--- src/rtl/mips_pkg.sv ---
// Shared types and field constants for the MIPS fetch path.
// Imported by the fetch unit and its next-PC helper.
package mips_pkg;
   typedef enum logic {
      FETCH = 1'b0,
      EXEC  = 1'b1
   } fetch_state_t;

   localparam int INSTR_W = 32;
   localparam int OP_MSB  = 31;
   localparam int OP_LSB  = 26;
   localparam int FUNCT_W = 6;
   localparam int JIDX_W  = 26;
endpackage

--- src/rtl/fetch_unit_pc_next.sv ---
// Combinational next-PC selection: jump, then branch, then pc+4.
// Kept standalone so a later pipelined fetch can reuse it.
module pc_next
   import mips_pkg::*;
(
   input  logic [31:0] i_pc,
   input  logic [31:0] i_instr,
   input  logic [31:0] i_signimm,
   input  logic        i_pcsrc,
   input  logic        i_jump,
   output logic [31:0] o_pcplus4,
   output logic [31:0] o_next_pc
);
   logic [31:0] w_jtarget;
   logic [31:0] w_btarget;

   assign o_pcplus4 = i_pc + 32'd4;
   // the low 26 instruction bits land in [27:2]
   assign w_jtarget = {o_pcplus4[31:28], 28'(i_instr << 2)};
   assign w_btarget = o_pcplus4 + (i_signimm << 2);

   always_comb begin
      o_next_pc = o_pcplus4;
      if (i_jump)
         o_next_pc = w_jtarget;
      else if (i_pcsrc)
         o_next_pc = w_btarget;
   end
endmodule

--- src/rtl/fetch_unit.sv ---
// Multicycle fetch stage: FETCH waits on imem ack, EXEC holds the
// instruction for the controller until it retires.
module fetch_unit
   import mips_pkg::*;
#(
   parameter logic [31:0] RESET_PC = 32'h0000_0000,
   parameter int          CNT_W    = 32
) (
   input  logic               clk,
   input  logic               reset,
   output logic               imem_req,
   output logic [31:0]        imem_addr,
   input  logic               imem_ack,
   input  logic [31:0]        imem_rdata,
   input  logic               stall,
   input  logic               pcsrc,
   input  logic               jump,
   input  logic [31:0]        signimm,
   output logic [31:0]        instr,
   output logic               instr_valid,
   output logic [5:0]         op,
   output logic [5:0]         funct,
   output logic [31:0]        pc,
   output logic [31:0]        pcplus4,
   output logic [CNT_W-1:0]   instret
);
   localparam logic [31:0] PC_INIT = RESET_PC & ~32'h3;

   fetch_state_t       r_state;
   logic [31:0]        r_pc;
   logic [INSTR_W-1:0] r_instr;
   logic [CNT_W-1:0]   r_instret;
   logic [31:0]        w_pcplus4;
   logic [31:0]        w_next_pc;

   pc_next u_pc_next (
      .i_pc      (r_pc),
      .i_instr   (r_instr),
      .i_signimm (signimm),
      .i_pcsrc   (pcsrc),
      .i_jump    (jump),
      .o_pcplus4 (w_pcplus4),
      .o_next_pc (w_next_pc)
   );

   always_ff @(posedge clk or posedge reset) begin
      if (reset) begin
         r_state   <= FETCH;
         r_pc      <= PC_INIT;
         r_instr   <= '0;
         r_instret <= '0;
      end else begin
         unique case (r_state)
            FETCH: begin
               if (imem_ack) begin
                  r_instr <= imem_rdata;
                  r_state <= EXEC;
               end
            end
            EXEC: begin
               if (!stall) begin
                  r_pc      <= w_next_pc;
                  r_instret <= r_instret + CNT_W'(1);
                  r_state   <= FETCH;
               end
            end
            default: r_state <= FETCH;
         endcase
      end
   end

   assign imem_req    = (r_state == FETCH);
   assign imem_addr   = r_pc;
   assign instr_valid = (r_state == EXEC);
   assign instr       = r_instr;
   assign op          = r_instr[OP_MSB:OP_LSB];
   assign funct       = r_instr[FUNCT_W-1:0];
   assign pc          = r_pc;
   assign pcplus4     = w_pcplus4;
   assign instret     = r_instret;
endmodule
--- config.mk ---
export PLATFORM = asap7
export DESIGN_NAME = fetch_unit
export DESIGN_NICKNAME = d
export VERILOG_FILES = /design/src/rtl/mips_pkg.sv /design/src/rtl/fetch_unit_pc_next.sv /design/src/rtl/fetch_unit.sv
export SDC_FILE = /design/constraint.sdc
export NUM_CORES = 1
export LEC_CHECK = 0
export ABC_AREA = 1
export BUFFER_PORTS_ARGS = -buffer_cell BUFx3_ASAP7_75t_R
export CAP_MARGIN = 20
export CORE_MARGIN = 1
export CORE_UTILIZATION = 57
export CORNER = TC
export CTS_BUF_LIST = BUFx4_ASAP7_75t_R
export DETAILED_ROUTE_END_ITERATION = 6
export PLACE_DENSITY = 0.8
export SLEW_MARGIN = 0
export SYNTH_ARGS = -nofsm -noshare
export SYNTH_HDL_FRONTEND = slang
export SYNTH_SLANG_ARGS = --single-unit
export TNS_END_PERCENT = 30
--- constraint.sdc ---
# times in ps, capacitances in fF
create_clock -name clk -period 550 [get_ports clk]
set_input_delay 55 -clock clk [delete_from_list [all_inputs] [get_ports clk]]
set_output_delay 55 -clock clk [all_outputs]
set_load 1 [all_outputs]
--- asap7_excerpts/config.mk ---
# From asap7/config.mk (excerpt)
# A value set with ?= is a default, which the design's own settings replace.
export DONT_USE_CELLS          = *x1p*_ASAP7* *xp*_ASAP7*
export DONT_USE_CELLS          += SDF* ICG*
export PLACE_DENSITY ?= 0.60
export MIN_ROUTING_LAYER       ?= M2
export MIN_CLK_ROUTING_LAYER   ?= M4
export MAX_ROUTING_LAYER       ?= M7
--- asap7_excerpts/tech.lef ---
# From asap7/lef/asap7_tech_1x_201209.lef (excerpt)
LAYER M2
  TYPE ROUTING ;
  DIRECTION HORIZONTAL ;
  WIDTH 0.018 ;
  PITCH 0.045 0.036 ;
END M2
LAYER M3
  TYPE ROUTING ;
  DIRECTION VERTICAL ;
  PITCH 0.036 ;
  WIDTH 0.018 ;
END M3
LAYER M4
  TYPE ROUTING ;
  DIRECTION HORIZONTAL ;
  PITCH 0.048 ;
  WIDTH 0.024 ;
END M4
LAYER M5
  TYPE ROUTING ;
  DIRECTION VERTICAL ;
  PITCH 0.048 ;
  WIDTH 0.024 ;
END M5
LAYER M6
  TYPE ROUTING ;
  DIRECTION HORIZONTAL ;
  PITCH 0.064 ;
  WIDTH 0.032 ;
END M6
LAYER M7
  TYPE ROUTING ;
  DIRECTION VERTICAL ;
  PITCH 0.064 ;
  WIDTH 0.032 ;
  TYPE ROUTING ;
  DIRECTION VERTICAL ;
END M7
# From asap7/lef/asap7sc7p5t_28_R_1x_220121a.lef (excerpt)
SITE asap7sc7p5t
  CLASS CORE ;
  SIZE 0.054 BY 0.270 ;
END asap7sc7p5t
--- asap7_excerpts/setRC.tcl ---
# From asap7/setRC.tcl (excerpt)
# Resistance in kohm and capacitance in fF, per um of wire. Final timing uses extracted values instead.
set_layer_rc -layer M2 -resistance 4.62311E-02 -capacitance 1.84542E-01
set_layer_rc -layer M3 -resistance 3.63251E-02 -capacitance 1.53955E-01
set_layer_rc -layer M4 -resistance 2.03083E-02 -capacitance 1.89434E-01
set_layer_rc -layer M5 -resistance 1.93005E-02 -capacitance 1.71593E-01
set_layer_rc -layer M6 -resistance 1.18619E-02 -capacitance 1.76146E-01
set_layer_rc -layer M7 -resistance 1.25311E-02 -capacitance 1.47030E-01
set_wire_rc -signal -resistance 3.23151E-02 -capacitance 1.73323E-01
set_wire_rc -clock -resistance 5.13971E-02 -capacitance 1.44549E-01
--- asap7_excerpts/cells.lib ---
/* Excerpt of the cell library that the flow read, with its values unchanged. Cells: for some kinds
   of gate, the type with the most total area after synthesis of run 1. Some cells of the worst
   setup path after synthesis of run 1 are included. Delay tables are given for some arcs of that
   path. Of an arc's conditions, only those that set its delay on the path are kept. Further tables
   are examples, with their first few index points only. Units and nominal conditions, the same in
   each file, are given once. Other cells, attributes and tables are omitted. */
/* asap7/lib/NLDM/asap7sc7p5t_INVBUF_RVT_TT_nldm_220122.lib.gz */
library (asap7sc7p5t_INVBUF_RVT_TT_nldm_211120) {
  delay_model : table_lookup;
  capacitive_load_unit (1,ff);
  leakage_power_unit : "1pW";
  time_unit : "1ps";
  voltage_unit : "1V";
  nom_temperature : 25;
  nom_voltage : 0.7;
  operating_conditions (PVT_0P7V_25C) {
    process : 1;
    temperature : 25;
    voltage : 0.7;
  }
  lu_table_template (delay_template_7x7_x1) {
    variable_1 : input_net_transition;
    variable_2 : total_output_net_capacitance;
  }
  cell (INVx2_ASAP7_75t_R) {
    area : 0.05832;
    pin (Y) {
      direction : output;
      function : "!A";
      max_capacitance : 92.16;
      timing () {
        related_pin : "A";
        timing_sense : negative_unate;
        timing_type : combinational;
        cell_fall (delay_template_7x7_x1) {
          index_1 ("5, 10, 20, 40, 80, 160, 320");
          index_2 ("1.44, 2.88, 5.76, 11.52, 23.04, 46.08, 92.16");
          values ( \
            "5.72438, 8.12161, 12.8499, 22.1735, 40.862, 78.2716, 153.012", \
            "7.30973, 9.83937, 14.5092, 23.8839, 42.5137, 79.938, 154.639", \
            "9.59509, 12.9774, 18.1067, 27.4291, 46.1422, 83.5147, 158.124", \
            "12.5998, 17.2747, 24.2315, 34.7631, 53.3924, 90.5851, 165.239", \
            "16.4394, 22.9061, 32.6405, 46.77, 67.9027, 104.956, 179.416", \
            "21.1929, 30.1373, 43.4081, 62.7872, 91.71, 134.283, 208.809", \
            "26.7563, 38.9331, 57.5861, 84.5454, 124.127, 182.486, 267.653" \
          );
        }
      }
    }
    pin (A) {
      direction : input;
      capacitance : 1.19281;
    }
  }
}
/* asap7/lib/NLDM/asap7sc7p5t_OA_RVT_TT_nldm_211120.lib.gz */
library (asap7sc7p5t_OA_RVT_TT_nldm_211120) {
  lu_table_template (delay_template_7x7_x1) {
    variable_1 : input_net_transition;
    variable_2 : total_output_net_capacitance;
  }
  cell (OAI21x1_ASAP7_75t_R) {
    area : 0.11664;
    leakage_power () {
      value : 140.085;
    }
    pin (Y) {
      direction : output;
      function : "(!A1 * !A2) + (!B)";
      max_capacitance : 46.08;
    }
    pin (A1) {
      direction : input;
      capacitance : 1.1124;
    }
    pin (A2) {
      direction : input;
      capacitance : 0.952497;
    }
    pin (B) {
      direction : input;
      capacitance : 1.25069;
    }
  }
  cell (OAI22x1_ASAP7_75t_R) {
    area : 0.1458;
    pin (Y) {
      direction : output;
      function : "(!A1 * !A2) + (!B1 * !B2)";
      max_capacitance : 46.08;
      timing () {
        related_pin : "A1";
        timing_sense : negative_unate;
        timing_type : combinational;
        when : "(!A2 * B1 * !B2)";
        cell_rise (delay_template_7x7_x1) {
          index_1 ("5, 10, 20, 40, 80, 160, 320");
          index_2 ("0.72, 1.44, 2.88, 5.76, 11.52, 23.04, 46.08");
          values ( \
            "10.3241, 13.2796, 19.0503, 30.4091, 52.824, 97.3194, 186.243", \
            "11.5696, 14.5339, 20.3517, 31.7807, 54.2196, 98.7269, 187.658", \
            "13.8526, 17.0877, 22.938, 34.3964, 56.9261, 101.435, 190.373", \
            "17.1863, 21.009, 27.8282, 39.5732, 62.069, 106.819, 195.573", \
            "22.01, 26.8307, 35.2021, 49.1565, 72.7862, 117.306, 206.494", \
            "28.9376, 35.2541, 45.8759, 62.9934, 91.2452, 139.193, 228.394", \
            "38.9351, 46.9766, 60.8601, 83.1637, 118.45, 176.118, 271.506" \
          );
        }
      }
    }
    pin (A1) {
      direction : input;
      capacitance : 1.07027;
    }
    pin (A2) {
      direction : input;
      capacitance : 1.2082;
    }
    pin (B1) {
      direction : input;
      capacitance : 0.978748;
    }
    pin (B2) {
      direction : input;
      capacitance : 1.12179;
    }
  }
}
/* asap7/lib/NLDM/asap7sc7p5t_SEQ_RVT_TT_nldm_220123.lib */
library (asap7sc7p5t_SEQ_RVT_TT_nldm_220123) {
  power_lut_template (passive_power_template_7x1) {
    variable_1 : input_transition_time;
  }
  cell (DFFASRHQNx1_ASAP7_75t_R) {
    area : 0.37908;
    leakage_power () {
      value : 288.555;
    }
    pin (QN) {
      direction : output;
      function : "IQN";
      max_capacitance : 46.08;
    }
    pin (CLK) {
      direction : input;
      capacitance : 0.462899;
      internal_power () {
        when : "(!D * !RESETN * !SETN * !QN)";
        rise_power (passive_power_template_7x1) {
          index_1 ("5, 10, 20");
          values ( \
            "0.267014, 0.264108, 0.259228" \
          );
        }
      }
    }
    pin (D) {
      direction : input;
      capacitance : 0.561679;
    }
    pin (RESETN) {
      direction : input;
      capacitance : 0.73979;
    }
    pin (SETN) {
      direction : input;
      capacitance : 1.07945;
    }
    ff (IQN,IQNN) {
      clear : "!SETN";
      clocked_on : "CLK";
      next_state : "!D";
      preset : "!RESETN";
    }
  }
}
/* asap7/lib/NLDM/asap7sc7p5t_SIMPLE_RVT_TT_nldm_211120.lib.gz */
library (asap7sc7p5t_SIMPLE_RVT_TT_nldm_211120) {
  lu_table_template (delay_template_7x7_x1) {
    variable_1 : input_net_transition;
    variable_2 : total_output_net_capacitance;
  }
  cell (NOR2x1_ASAP7_75t_R) {
    area : 0.08748;
    leakage_power () {
      value : 82.0628;
    }
    pin (Y) {
      direction : output;
      function : "(!A * !B)";
      max_capacitance : 46.08;
    }
    pin (A) {
      direction : input;
      capacitance : 1.00136;
    }
    pin (B) {
      direction : input;
      capacitance : 1.01718;
    }
  }
  cell (NOR2x2_ASAP7_75t_R) {
    area : 0.1458;
    pin (Y) {
      direction : output;
      function : "(!A * !B)";
      max_capacitance : 92.16;
      timing () {
        related_pin : "B";
        timing_sense : negative_unate;
        timing_type : combinational;
        cell_fall (delay_template_7x7_x1) {
          index_1 ("5, 10, 20, 40, 80, 160, 320");
          index_2 ("1.44, 2.88, 5.76, 11.52, 23.04, 46.08, 92.16");
          values ( \
            "7.57852, 10.0167, 14.8267, 24.2517, 43.0262, 80.4816, 155.398", \
            "9.17407, 11.6296, 16.5004, 25.9813, 44.7766, 82.1907, 157.094", \
            "11.8038, 14.945, 20.0166, 29.4381, 48.2054, 85.619, 160.568", \
            "15.4181, 19.7415, 26.3428, 36.6075, 55.2911, 92.6431, 167.442", \
            "20.3562, 26.1443, 35.2838, 48.8873, 69.9344, 107.437, 181.927", \
            "27.1927, 35.0518, 47.4939, 66.1956, 94.2054, 136.107, 210.979", \
            "36.7279, 47.3142, 63.9741, 89.743, 127.333, 184.934, 269.099" \
          );
        }
      }
    }
    pin (A) {
      direction : input;
      capacitance : 1.93079;
    }
    pin (B) {
      direction : input;
      capacitance : 2.05083;
    }
  }
}
* Use of the excerpt's cells after synthesis of run 1
** Cells by type
- DFFASRHQNx1 :: count 95, area 36.013 um^2
- NOR2x1 :: count 154, area 13.472 um^2
- OAI21x1 :: count 83, area 9.681 um^2
- NOR2x2 :: count 14, area 2.041 um^2
- OAI22x1 :: count 10, area 1.458 um^2
- INVx2 :: count 6, area 0.350 um^2
- types not in the excerpt (37) :: count 772, area 70.553 um^2
- total :: count 1134, area 133.567 um^2

* Worst setup path after synthesis of run 1, arc by arc
Ideal clock, no wire load.
** Start of the path
- Path kind :: register to register
- Clock arrival at the launching flip-flop :: 0.0 ps
** Arcs
- DFFASRHQNx1 :: timing arc CLK to QN, transitions rise to rise, input slew 0.0 ps, fanout 5, load capacitance 5.31 fF, arc delay 75.2 ps
- NOR2x2 :: timing arc A to Y, transitions rise to fall, input slew 59.5 ps, fanout 6, load capacitance 6.79 fF, arc delay 34.8 ps
- NAND2x2 :: timing arc A to Y, transitions fall to rise, input slew 38.5 ps, fanout 3, load capacitance 3.91 fF, arc delay 27.2 ps
- NOR2x2 :: timing arc B to Y, transitions rise to fall, input slew 30.0 ps, fanout 8, load capacitance 11.06 fF, arc delay 32.2 ps
- BUFx6f :: timing arc A to Y, transitions fall to fall, input slew 44.0 ps, fanout 10, load capacitance 11.66 fF, arc delay 34.5 ps
- AOI21x1 :: timing arc A2 to Y, transitions fall to rise, input slew 18.8 ps, fanout 4, load capacitance 3.55 fF, arc delay 25.1 ps
- INVx2 :: timing arc A to Y, transitions rise to fall, input slew 39.9 ps, fanout 2, load capacitance 1.95 fF, arc delay 14.3 ps
- AOI21x1 :: timing arc A2 to Y, transitions fall to rise, input slew 15.5 ps, fanout 1, load capacitance 1.86 fF, arc delay 17.6 ps
- NOR2x2 :: timing arc A to Y, transitions rise to fall, input slew 25.8 ps, fanout 3, load capacitance 4.01 fF, arc delay 20.1 ps
- NOR2x1 :: timing arc A to Y, transitions fall to rise, input slew 22.2 ps, fanout 3, load capacitance 2.14 fF, arc delay 19.9 ps
- INVx1 :: timing arc A to Y, transitions rise to fall, input slew 26.7 ps, fanout 1, load capacitance 0.95 fF, arc delay 12.4 ps
- OAI21x1 :: timing arc A2 to Y, transitions fall to rise, input slew 13.1 ps, fanout 3, load capacitance 2.87 fF, arc delay 21.0 ps
- INVx1 :: timing arc A to Y, transitions rise to fall, input slew 33.7 ps, fanout 1, load capacitance 1.10 fF, arc delay 14.4 ps
- OAI21x1 :: timing arc A1 to Y, transitions fall to rise, input slew 15.6 ps, fanout 2, load capacitance 2.08 fF, arc delay 19.1 ps
- NOR2x1 :: timing arc A to Y, transitions rise to fall, input slew 26.5 ps, fanout 1, load capacitance 0.92 fF, arc delay 16.0 ps
- XOR2x2 :: timing arc A to Y, transitions fall to rise, input slew 15.8 ps, fanout 1, load capacitance 0.96 fF, arc delay 34.4 ps
- AOI21x1 :: timing arc A2 to Y, transitions rise to fall, input slew 10.8 ps, fanout 1, load capacitance 1.07 fF, arc delay 10.2 ps
- OAI22x1 :: timing arc A1 to Y, transitions fall to rise, input slew 20.2 ps, fanout 1, load capacitance 0.56 fF, arc delay 13.2 ps
** At the end point
- Arrival :: 441.5 ps
- Data required time :: 523.2 ps
- Setup slack :: 81.7 ps

==> run metrics, run 1 <==
routability congestion estimate=0.611; Vias=10,400; sink of the worst hold path=instr[0]$_DFFE_PP0P_; Fillers=1,300; Cells after DPL=1,513; routed wire length=3110 um; Longest Clk Path Bufs=2; setup_tns=0 ps; Total Power=1.31 mW; clock share of power=0.085; Reg2Reg Setup Slack=31 ps; Max IR drop VDD=2.59 mV; Post-Syn Area=134 um2; post-synthesis simple-gate area fraction=0.294; CTS buffer count=9; DIE WIDTH=17.3 um; worst reg-to-reg path cell count=18; # rows=56; GRT Total Usage=0.124; DRC errors left=0; # diodes=0; XOR/XNOR share of the synthesized area=0.0722; switch share=0.484; register area share after synthesis=0.270; complex-gate fraction of the synthesized area=0.244; vias in the first global route=9,554; Max Slew Vio Count=0; Max Clk Rate=1930 MHz; Initial Util=0.580; pin count of the biggest net entering global routing=66; ranking of synthesized cells by area=DFFASRHQNx1 (27%), NOR2x1 (10%), OAI21x1 (7.2%); Worst Hold Class=in2reg; First-pass DRT Iterations=4; post-synth cell types=43; Yosys top cell area share=0.270; H-Tree Depth=3; Vias/cell=6.74; Non-Filler Instances=1,539; synthesized flop and latch total=95; final setup margin=31.2 ps; layout cell share with drive strength beyond 1=0.307; final antenna-violating net count=0; Comb power frac=0.681; clk sinks=95; worst rel slew slack=0.390; PwrDens=8210 nW/um2; setup bufs post-CTS=0; final instance area=159 um2; asr flop ratio synth=1.00; RR Endpoint=imem_addr[26]$_DFFE_PP0P_; final hold vios=0; Hold Crit Depth=2; sequential share of power=0.234; clk slew on worst S/H paths=29 ps; Min Hold Slack=3.77 ps; RSZ-0062 raised after global routing=no; status=finished, final reports clean; Sw Pwr=0.632 mW; number of port buffers=235; core outline area=230 um2; CP Max Fanout=12; TritonCTS clock tree=built; Worst Setup End Kind=flop; internal power=0.675 mW; Tmin final=519 ps; first-pass GRT wire length=4790 um; wire per inst=2.02 um; ys flop type=DFFASRHQNx1; hold_sp=imem_rdata[0]; mean post-synth cell area=0.118 um2; die height=17.3 um; Post-DP HPWL=2640 um; clock latency at the later pin of the worst-skew pair=66 ps; post-route core utilization=0.692; Yosys top cell by area=DFFASRHQNx1; WP data required=597 ps; arrival time worst endpoint=565 ps; pre-CTS setup slack=38.8 ps; die area=300 um2; GR Overflow Total=0; worst r2r src=imem_addr[2]$_DFFE_PP0P_; Setup crit start kind=flop; Gate Count Post-Synth=1,134; DR iter-0 viols=186; Area Overhead vs Synth=19.3%; Max-Cap Viols=0; Synth warnings=1; final setup vio count=0; Final #Nets=1,494; Leak=113 nW; Setup Skew=5.52 ps; IO Count=244; largest family of logic cells by synthesized area=simple AND/OR/NAND/NOR gates; WS Path Type=reg2reg; worst slew pin tran=195 ps; placed inst area=157 um2; Final period util=0.943; Adder-Cell Fraction of Synth Area=0.00502; Root Driver=BUFx4
[power groups by stage]
stage | Clock (mW) | Sequential (mW) | Combinational, mW
after CTS | 0.112 | 0.306 | 0.890
after detailed placement | 0 | 0.311 | 0.887
final | 0.111 | 0.306 | 0.890
after global routing | 0.118 | 0.310 | 0.929
after floorplan | 0 | 0.293 | 0.688
after global placement | 0 | 0.310 | 0.880
[state kept, by name (all words and copies together), names as in the netlist]
name	count
imem_addr	30
instr_valid	1
instret	32
instr	32
[Yosys cell counts (4+ instances only)]
| library cell | n |
|---|---|
| AO21x1 | 74 |
| NAND2x1 | 109 |
| OAI21x1 | 83 |
| XNOR2x2 | 6 |
| AO221x1 | 6 |
| OA21x2 | 22 |
| NAND3x1 | 28 |
| XOR2x2 | 53 |
| NAND2x2 | 14 |
| AND3x1 | 10 |
| BUFx2 | 71 |
| INVx2 | 6 |
| DFFASRHQNx1 | 95 |
| INVx1 | 201 |
| AOI21x1 | 82 |
| OR3x1 | 11 |
| NOR2x1 | 154 |
| AND2x2 | 33 |
| BUFx3 | 5 |
| OA211x2 | 4 |
| NOR3x1 | 11 |
| OAI22x1 | 10 |
| NOR2x2 | 14 |
[cell families (layout without fill, tap and decap cells)]
logic type / Yosys count / in the layout
AO/OA/AOI/OAI: 293 / 293
XOR/XNOR: 60 / 60
AND/OR/NAND/NOR: 392 / 392
adder cells (fa/ha/maj): 4 / 4
buffers and inverters: 288 / 482
flip-flops: 95 / 95
other: 2 / 101
[cells in the final DEF, fill, tap and decap left out, types with 11 or more instances in the layout]
cell type    instances
NOR2x2              14
OAI21x1             83
OA21x2              22
AO21x1              74
TIEHIx1             95
NOR3x1              11
BUFx3              247
INVx1              200
NAND2x1            109
AOI21x1             82
AND2x2              33
XOR2x2              53
NAND3x1             28
DFFASRHQNx1         95
NAND2x2             14
NOR2x1             154
OR3x1               11
[critical path: stages (launching register included)]
cell,delay (ps)
DFFASRHQNx1,85
NOR2x2,26
NAND2x2,24
NOR2x2,43
NAND2x2,49
NOR2x2,35
NAND2x2,25
INVx2,16
OAI21x1,25
NAND2x2,18
NOR2x2,20
NAND2x2,16
NOR2x1,19
INVx1,13
NOR2x1,15
OAI21x1,12
NAND2x1,21
AOI21x1,13
OAI21x1,15
[worst max-delay path by stage]
stage                             startpoint                   endpoint  slack (ps)  cells past startpoint
floorplan           imem_addr[2]$_DFFE_PP0P_  imem_addr[19]$_DFFE_PP0P_          82                     17
global placement    imem_addr[2]$_DFFE_PP0P_  imem_addr[29]$_DFFE_PP0P_          42                     17
detailed placement  imem_addr[2]$_DFFE_PP0P_  imem_addr[25]$_DFFE_PP0P_          39                     17
CTS                 imem_addr[2]$_DFFE_PP0P_  imem_addr[29]$_DFFE_PP0P_          38                     17
global route        imem_addr[2]$_DFFE_PP0P_  imem_addr[25]$_DFFE_PP0P_          12                     17
finish              imem_addr[2]$_DFFE_PP0P_  imem_addr[26]$_DFFE_PP0P_          31                     18
[what timing repair did]
action                                 4_1_cts  5_1_grt
resized for setup                            0        0
endpoints found under the hold margin        0       10
setup endpoints to repair                    0        0
hold buffers                                 0       10
[layer usage]
| metal | global-route usage | vias up | wire length [um] |
|---|---|---|---|
| M7 | 0 | - | 0 |
| M6 | 0 | 0 | 0 |
| M5 | 0.0337 | 0 | 137 |
| M4 | 0.0420 | 166 | 386 |
| M3 | 0.246 | 673 | 1490 |
| M2 | 0.285 | 5551 | 1100 |
| M1 | - | 3986 | - |
[cell type report]
class,instances,area (um2),share of cell area
Clock buffer,10,1.02,0.00641
Clock inverter,6,0.758,0.00476
Inverter,209,9.33,0.0586
Multi-Input combinational cell,749,82.2,0.516
Sequential cell,95,36.0,0.226
Tap cell,112,3.27,0.0205
Tie cell,101,4.42,0.0277
Timing Repair Buffer,257,22.3,0.140
(Power assumes the default switching activity.)
==> run 2: changes to the inputs <==
- CORE_UTILIZATION: 57 -> 37
- PLACE_DENSITY: 0.8 -> 0.56
==> run metrics, run 2 (synthesis results as in run 1) <==
number of port buffers=235 (unchanged); routability congestion estimate=0.582 (-4.7%); worst rel slew slack=0.168 (-0.221); DRC errors left=0 (unchanged); DR iter-0 viols=119 (-36%); layout cell share with drive strength beyond 1=0.319 (+0.0124); Setup Skew=5.22 ps (-0.303 ps); Area Overhead vs Synth=21.2%; WP data required=597 ps (about the same); Max IR drop VDD=1.64 mV (-37%); # rows=70 (+25%); # diodes=0 (unchanged); setup_tns=0 ps (unchanged); Post-DP HPWL=2900 um (+9.8%); clk slew on worst S/H paths=29 ps (about the same); die height=21.0 um (+21%); arrival time worst endpoint=560 ps (-5 ps); RSZ-0062 raised after global routing=no; Initial Util=0.373 (-0.207); IO Count=244 (unchanged); Vias=10,300 (-0.33%); Worst Hold Class=in2reg; final antenna-violating net count=0 (unchanged); Longest Clk Path Bufs=2 (unchanged); Max Slew Vio Count=0 (unchanged); Tmin final=513 ps (-5.88 ps); worst slew pin tran=266 ps (+70.8 ps); GR Overflow Total=0 (unchanged); Max-Cap Viols=0 (unchanged); clock latency at the later pin of the worst-skew pair=67 ps (about the same); status=finished, final reports clean; final hold vios=0 (unchanged); Total Power=1.31 mW (+0.59%); setup bufs post-CTS=0 (unchanged); Hold-fix buffers, CTS=7 (+7); crit-path max cell delay=83 ps (-2 ps); die area=441 um2 (+47%); vias in the first global route=9,631 (+0.81%); Root Driver=BUFx4; Vias/cell=6.49 (-3.7%); WS Path Type=reg2reg; placed inst area=158 um2 (+0.74%); TritonCTS clock tree=built; final instance area=162 um2 (+1.6%); CP Max Fanout=12 (unchanged); first-pass GRT wire length=5180 um (+8.2%); Crit-path slowest cell=DFFASRHQNx1; post-route core utilization=0.452 (-0.240); pin count of the biggest net entering global routing=61 (-7.6%); clk sinks=95 (unchanged); final setup vio count=0 (unchanged); crit path cell chain=NOR2x2, NAND2x2, NOR2x2, NAND2x2, INVx3, AOI21x1, OAI21x1, NAND2x2, NOR2x1, INVx1, NOR2x1, NAND2x1, NOR2x1, NOR2x1, AND2x2, OAI21x1, AOI21x1; most used cell, CP=NOR2x1; DIE WIDTH=21.0 um (+21%); wire per inst=2.17 um (+7.4%); CTS buffer count=9 (unchanged); Setup crit start kind=flop; Final #Nets=1,520 (+1.7%); routed wire length=3460 um (+11%); # resized after CTS=0 (unchanged); leading cell type in the layout, fill and taps excluded=BUFx3; Fillers=2,038 (+57%); PwrDens=8130 nW/um2 (-0.96%); commonest cells after routing, fill and taps aside=BUFx3 (251), INVx1 (200), NOR2x1 (154), NAND2x1 (109); Worst Setup End Kind=flop; Max Clk Rate=1950 MHz (+1.1%); core outline area=358 um2 (+56%); First-pass DRT Iterations=3 (-1); H-Tree Depth=3 (unchanged); Leak=115 nW (+1.7%); GRT Total Usage=0.0951 (-0.0287); Final period util=0.933 (-0.0107)
-- run 2: cell types whose count changed in the layout (fill, tap and decap cells not counted) --
cell,change
BUFx2,+22
BUFx3,+4
BUFx4,+2
INVx4,-2
CKINVDCx5p33,-1
INVx2,+1
INVx3,+1
INVx5,-1
-- run 2: layout make-up --
type / count / area (um2) / area share
clock inverter: 4 / 0.292 / 0.00180
multi-input combinational: 749 / 82.2 / 0.508
sequential: 95 / 36.0 / 0.223
clock buffer: 12 / 1.22 / 0.00757
tap: 140 / 4.08 / 0.0252
timing repair buffer: 283 / 24.3 / 0.150
tie: 101 / 4.42 / 0.0273
inverter: 209 / 9.33 / 0.0577
-- run 2: layer usage --
layer | track usage | routed length [um] | vias up
M1 | - | - | 4038
M2 | 0.226 | 1440 | 5642
M3 | 0.182 | 1590 | 501
M4 | 0.0329 | 290 | 161
M5 | 0.0260 | 141 | 0
M6 | 0 | 0 | 0
M7 | 0 | 0 | -
-- run 2: path summary, 6_finish.rpt --
path | startpoint | to | slack, ps | cells after the start
setup / recovery | imem_addr[2]$_DFFE_PP0P_ | imem_addr[25]$_DFFE_PP0P_ | 37 | 17
hold / removal | stall | instr_valid$_DFF_PP0_ | 7 | 2
setup reg to reg | imem_addr[2]$_DFFE_PP0P_ | imem_addr[25]$_DFFE_PP0P_ | 37 | 17
hold reg to reg | imem_addr[19]$_DFFE_PP0P_ | imem_addr[19]$_DFFE_PP0P_ | 63 | 1
max in group asynchronous | reset | instret[31]$_DFFE_PP0P_ | 388 | 3
min in group asynchronous | reset | instr[26]$_DFFE_PP0P_ | 21 | 2
-- run 2: worst max-delay path: cells and delay by family (launching register included) --
kind	cells	cell delay (ps)
DFF	1	83
buffers and inverters	2	42
AOI/OAI and AO/OA	4	72
and+or+nand+nor	11	288
-- run 2: where the power goes --
part / leakage (nW) / switching [mW] / internal [mW]
combinational: 97.0 / 0.502 / 0.398
sequential: 16.6 / 0.0612 / 0.243
clock: 1.74 / 0.0692 / 0.0420
-- run 2: through the flow --
step                      hold slack [ps]  std cells  worst slack, ps
after floorplan                      59.5       1233             81.7
after global placement               62.9       1545             41.6
after detailed placement             63.8       1545             36.0
after CTS                          0.0735       1568             36.0
after global routing                0.597       1593             13.9
final                                6.63       1593             37.1
==> run 3: changes to the inputs <==
- CTS_CLUSTER_SIZE: unset -> 14
- HOLD_SLACK_MARGIN: unset -> 15.0
==> run metrics, run 3 (synthesis results as in run 1) <==
final setup vio count=0 (unchanged); clk sinks=95 (unchanged); first-pass GRT wire length=5230 um (+0.81%); Total Power=1.32 mW (about the same); routability congestion estimate=0.582 (unchanged); number of port buffers=235 (unchanged); Reg2Reg Setup Slack=36 ps (about the same); post-route core utilization=0.453 (+0.00142); M3 WL=1590 um (-0.19%); Vias=10,400 (+0.48%); Vias/cell=6.50 (about the same); worst rel slew slack=0.166 (-0.00216); Top Metal Used=M5; Initial Util=0.373 (unchanged); CTS buffer count=9 (unchanged); GRT Total Usage=0.0955 (+0.000415); routed wire length=3470 um (+0.20%); final hold vios=0 (unchanged); Worst Setup End Kind=flop; die area=441 um2 (unchanged); Root Driver=BUFx4; WS Path Type=reg2reg; TritonCTS clock tree=built; setup_tns=0 ps (unchanged); # rows=70 (unchanged); # diodes=0 (unchanged); Max-Cap Viols=0 (unchanged); pin count of the biggest net entering global routing=61 (unchanged); die height=21.0 um (unchanged); Worst Hold Class=in2reg; M2 WL=1440 um (+0.49%); Final #Nets=1,527 (+0.46%); GR Overflow Total=0 (unchanged); leading cell type in the layout, fill and taps excluded=BUFx3; RSZ-0062 raised after global routing=no; Max Slew Vio Count=0 (unchanged); Setup crit start kind=flop; DRC errors left=0 (unchanged); core outline area=358 um2 (unchanged); layout cell share with drive strength beyond 1=0.323 (+0.00326); Max Clk Rate=1950 MHz (-0.13%); Setup Skew=5.08 ps (-0.136 ps); DIE WIDTH=21.0 um (unchanged); H-Tree Depth=3 (unchanged); DR iter-0 viols=137 (+15%); setup bufs post-CTS=0 (unchanged); First-pass DRT Iterations=2 (-1); final antenna-violating net count=0 (unchanged); Leak=116 nW (+0.41%); Area Overhead vs Synth=21.5%; Post-DP HPWL=2900 um (unchanged); Tmin final=514 ps (+0.644 ps); clock latency at the later pin of the worst-skew pair=67 ps (about the same); commonest cells after routing, fill and taps aside=BUFx3 (251), INVx1 (200), NOR2x1 (154), NAND2x1 (109); Final period util=0.934 (+0.00117); Hold-fix buffers, CTS=33 (+26); IO Count=244 (unchanged); worst slew pin tran=267 ps (+0.690 ps); WP data required=597 ps (about the same); Longest Clk Path Bufs=2 (unchanged); Max IR drop VDD=1.64 mV (+0.25%); PwrDens=8100 nW/um2 (-0.30%); M4 wire length=295 um (+1.7%); status=finished, final reports clean; arrival time worst endpoint=561 ps (about the same); clk slew on worst S/H paths=29 ps (about the same); wire per inst=2.17 um (-0.24%); CP Max Fanout=12 (unchanged); vias in the first global route=9,752 (+1.3%); # resized after CTS=0 (unchanged)
run 3: changes by cell type in the layout (fill, tap and decap cells not counted):
cell	before	now
BUFx2	32	39
run 3: where the power goes:
| group | switching (mW) | internal (mW) |
|---|---|---|
| Clock | 0.0689 | 0.0420 |
| Combinational | 0.502 | 0.398 |
| Sequential | 0.0613 | 0.243 |
run 3: path summary, 6_finish.rpt:
kind	cells after the start	startpoint	end
max in group asynchronous	3	reset	imem_addr[6]$_DFFE_PP0P_
min in group asynchronous	2	reset	instr[26]$_DFFE_PP0P_
min reg2reg	1	imem_addr[19]$_DFFE_PP0P_	imem_addr[19]$_DFFE_PP0P_
max	17	imem_addr[2]$_DFFE_PP0P_	imem_addr[25]$_DFFE_PP0P_
max reg2reg	17	imem_addr[2]$_DFFE_PP0P_	imem_addr[25]$_DFFE_PP0P_
min	3	imem_rdata[17]	instr[17]$_DFFE_PP0P_
run 3: per-stage QoR:
| stage | hold WS (ps) | instances | setup slack [ps] | cell area, um2 |
|---|---|---|---|---|
| floorplan | 59.5 | 1233 | 81.7 | 138 |
| global placement | 62.9 | 1545 | 41.6 | 158 |
| detailed placement | 63.8 | 1545 | 36.0 | 158 |
| CTS | 16.8 | 1594 | 36.0 | 162 |
| global route | 15.0 | 1600 | 14.1 | 162 |
| finish | 19.8 | 1600 | 36.5 | 162 |
run 3: metal layers:
metal / track usage / vias to the layer above
M6: 0 / 0
M5: 0.0267 / 0
M3: 0.183 / 529
M1: - / 4052
M4: 0.0290 / 158
M2: 0.230 / 5653
M7: 0 / -
run 3: critical path, stage by stage, from the launching register on:
cell         delay, ps
DFFASRHQNx1         84
NOR2x2              26
NAND2x2             24
NOR2x2              41
NAND2x2             52
INVx3               25
AOI21x1             22
OAI21x1             24
NAND2x2             24
NOR2x1              26
INVx1               17
NOR2x1              21
NAND2x1             17
NOR2x1              15
NOR2x1              17
AND2x2              25
OAI21x1             13
AOI21x1             14
run 3: final cells by class:
cell class | count | area (um2)
clock inverters | 4 | 0.292
flip-flops and latches | 95 | 36.0
inverters | 209 | 9.33
fillers | 2025 | 196
multi-input cells | 749 | 82.2
repair buffers | 290 | 24.8
clock buffers | 12 | 1.22
tie cells | 101 | 4.42
well taps | 140 | 4.08
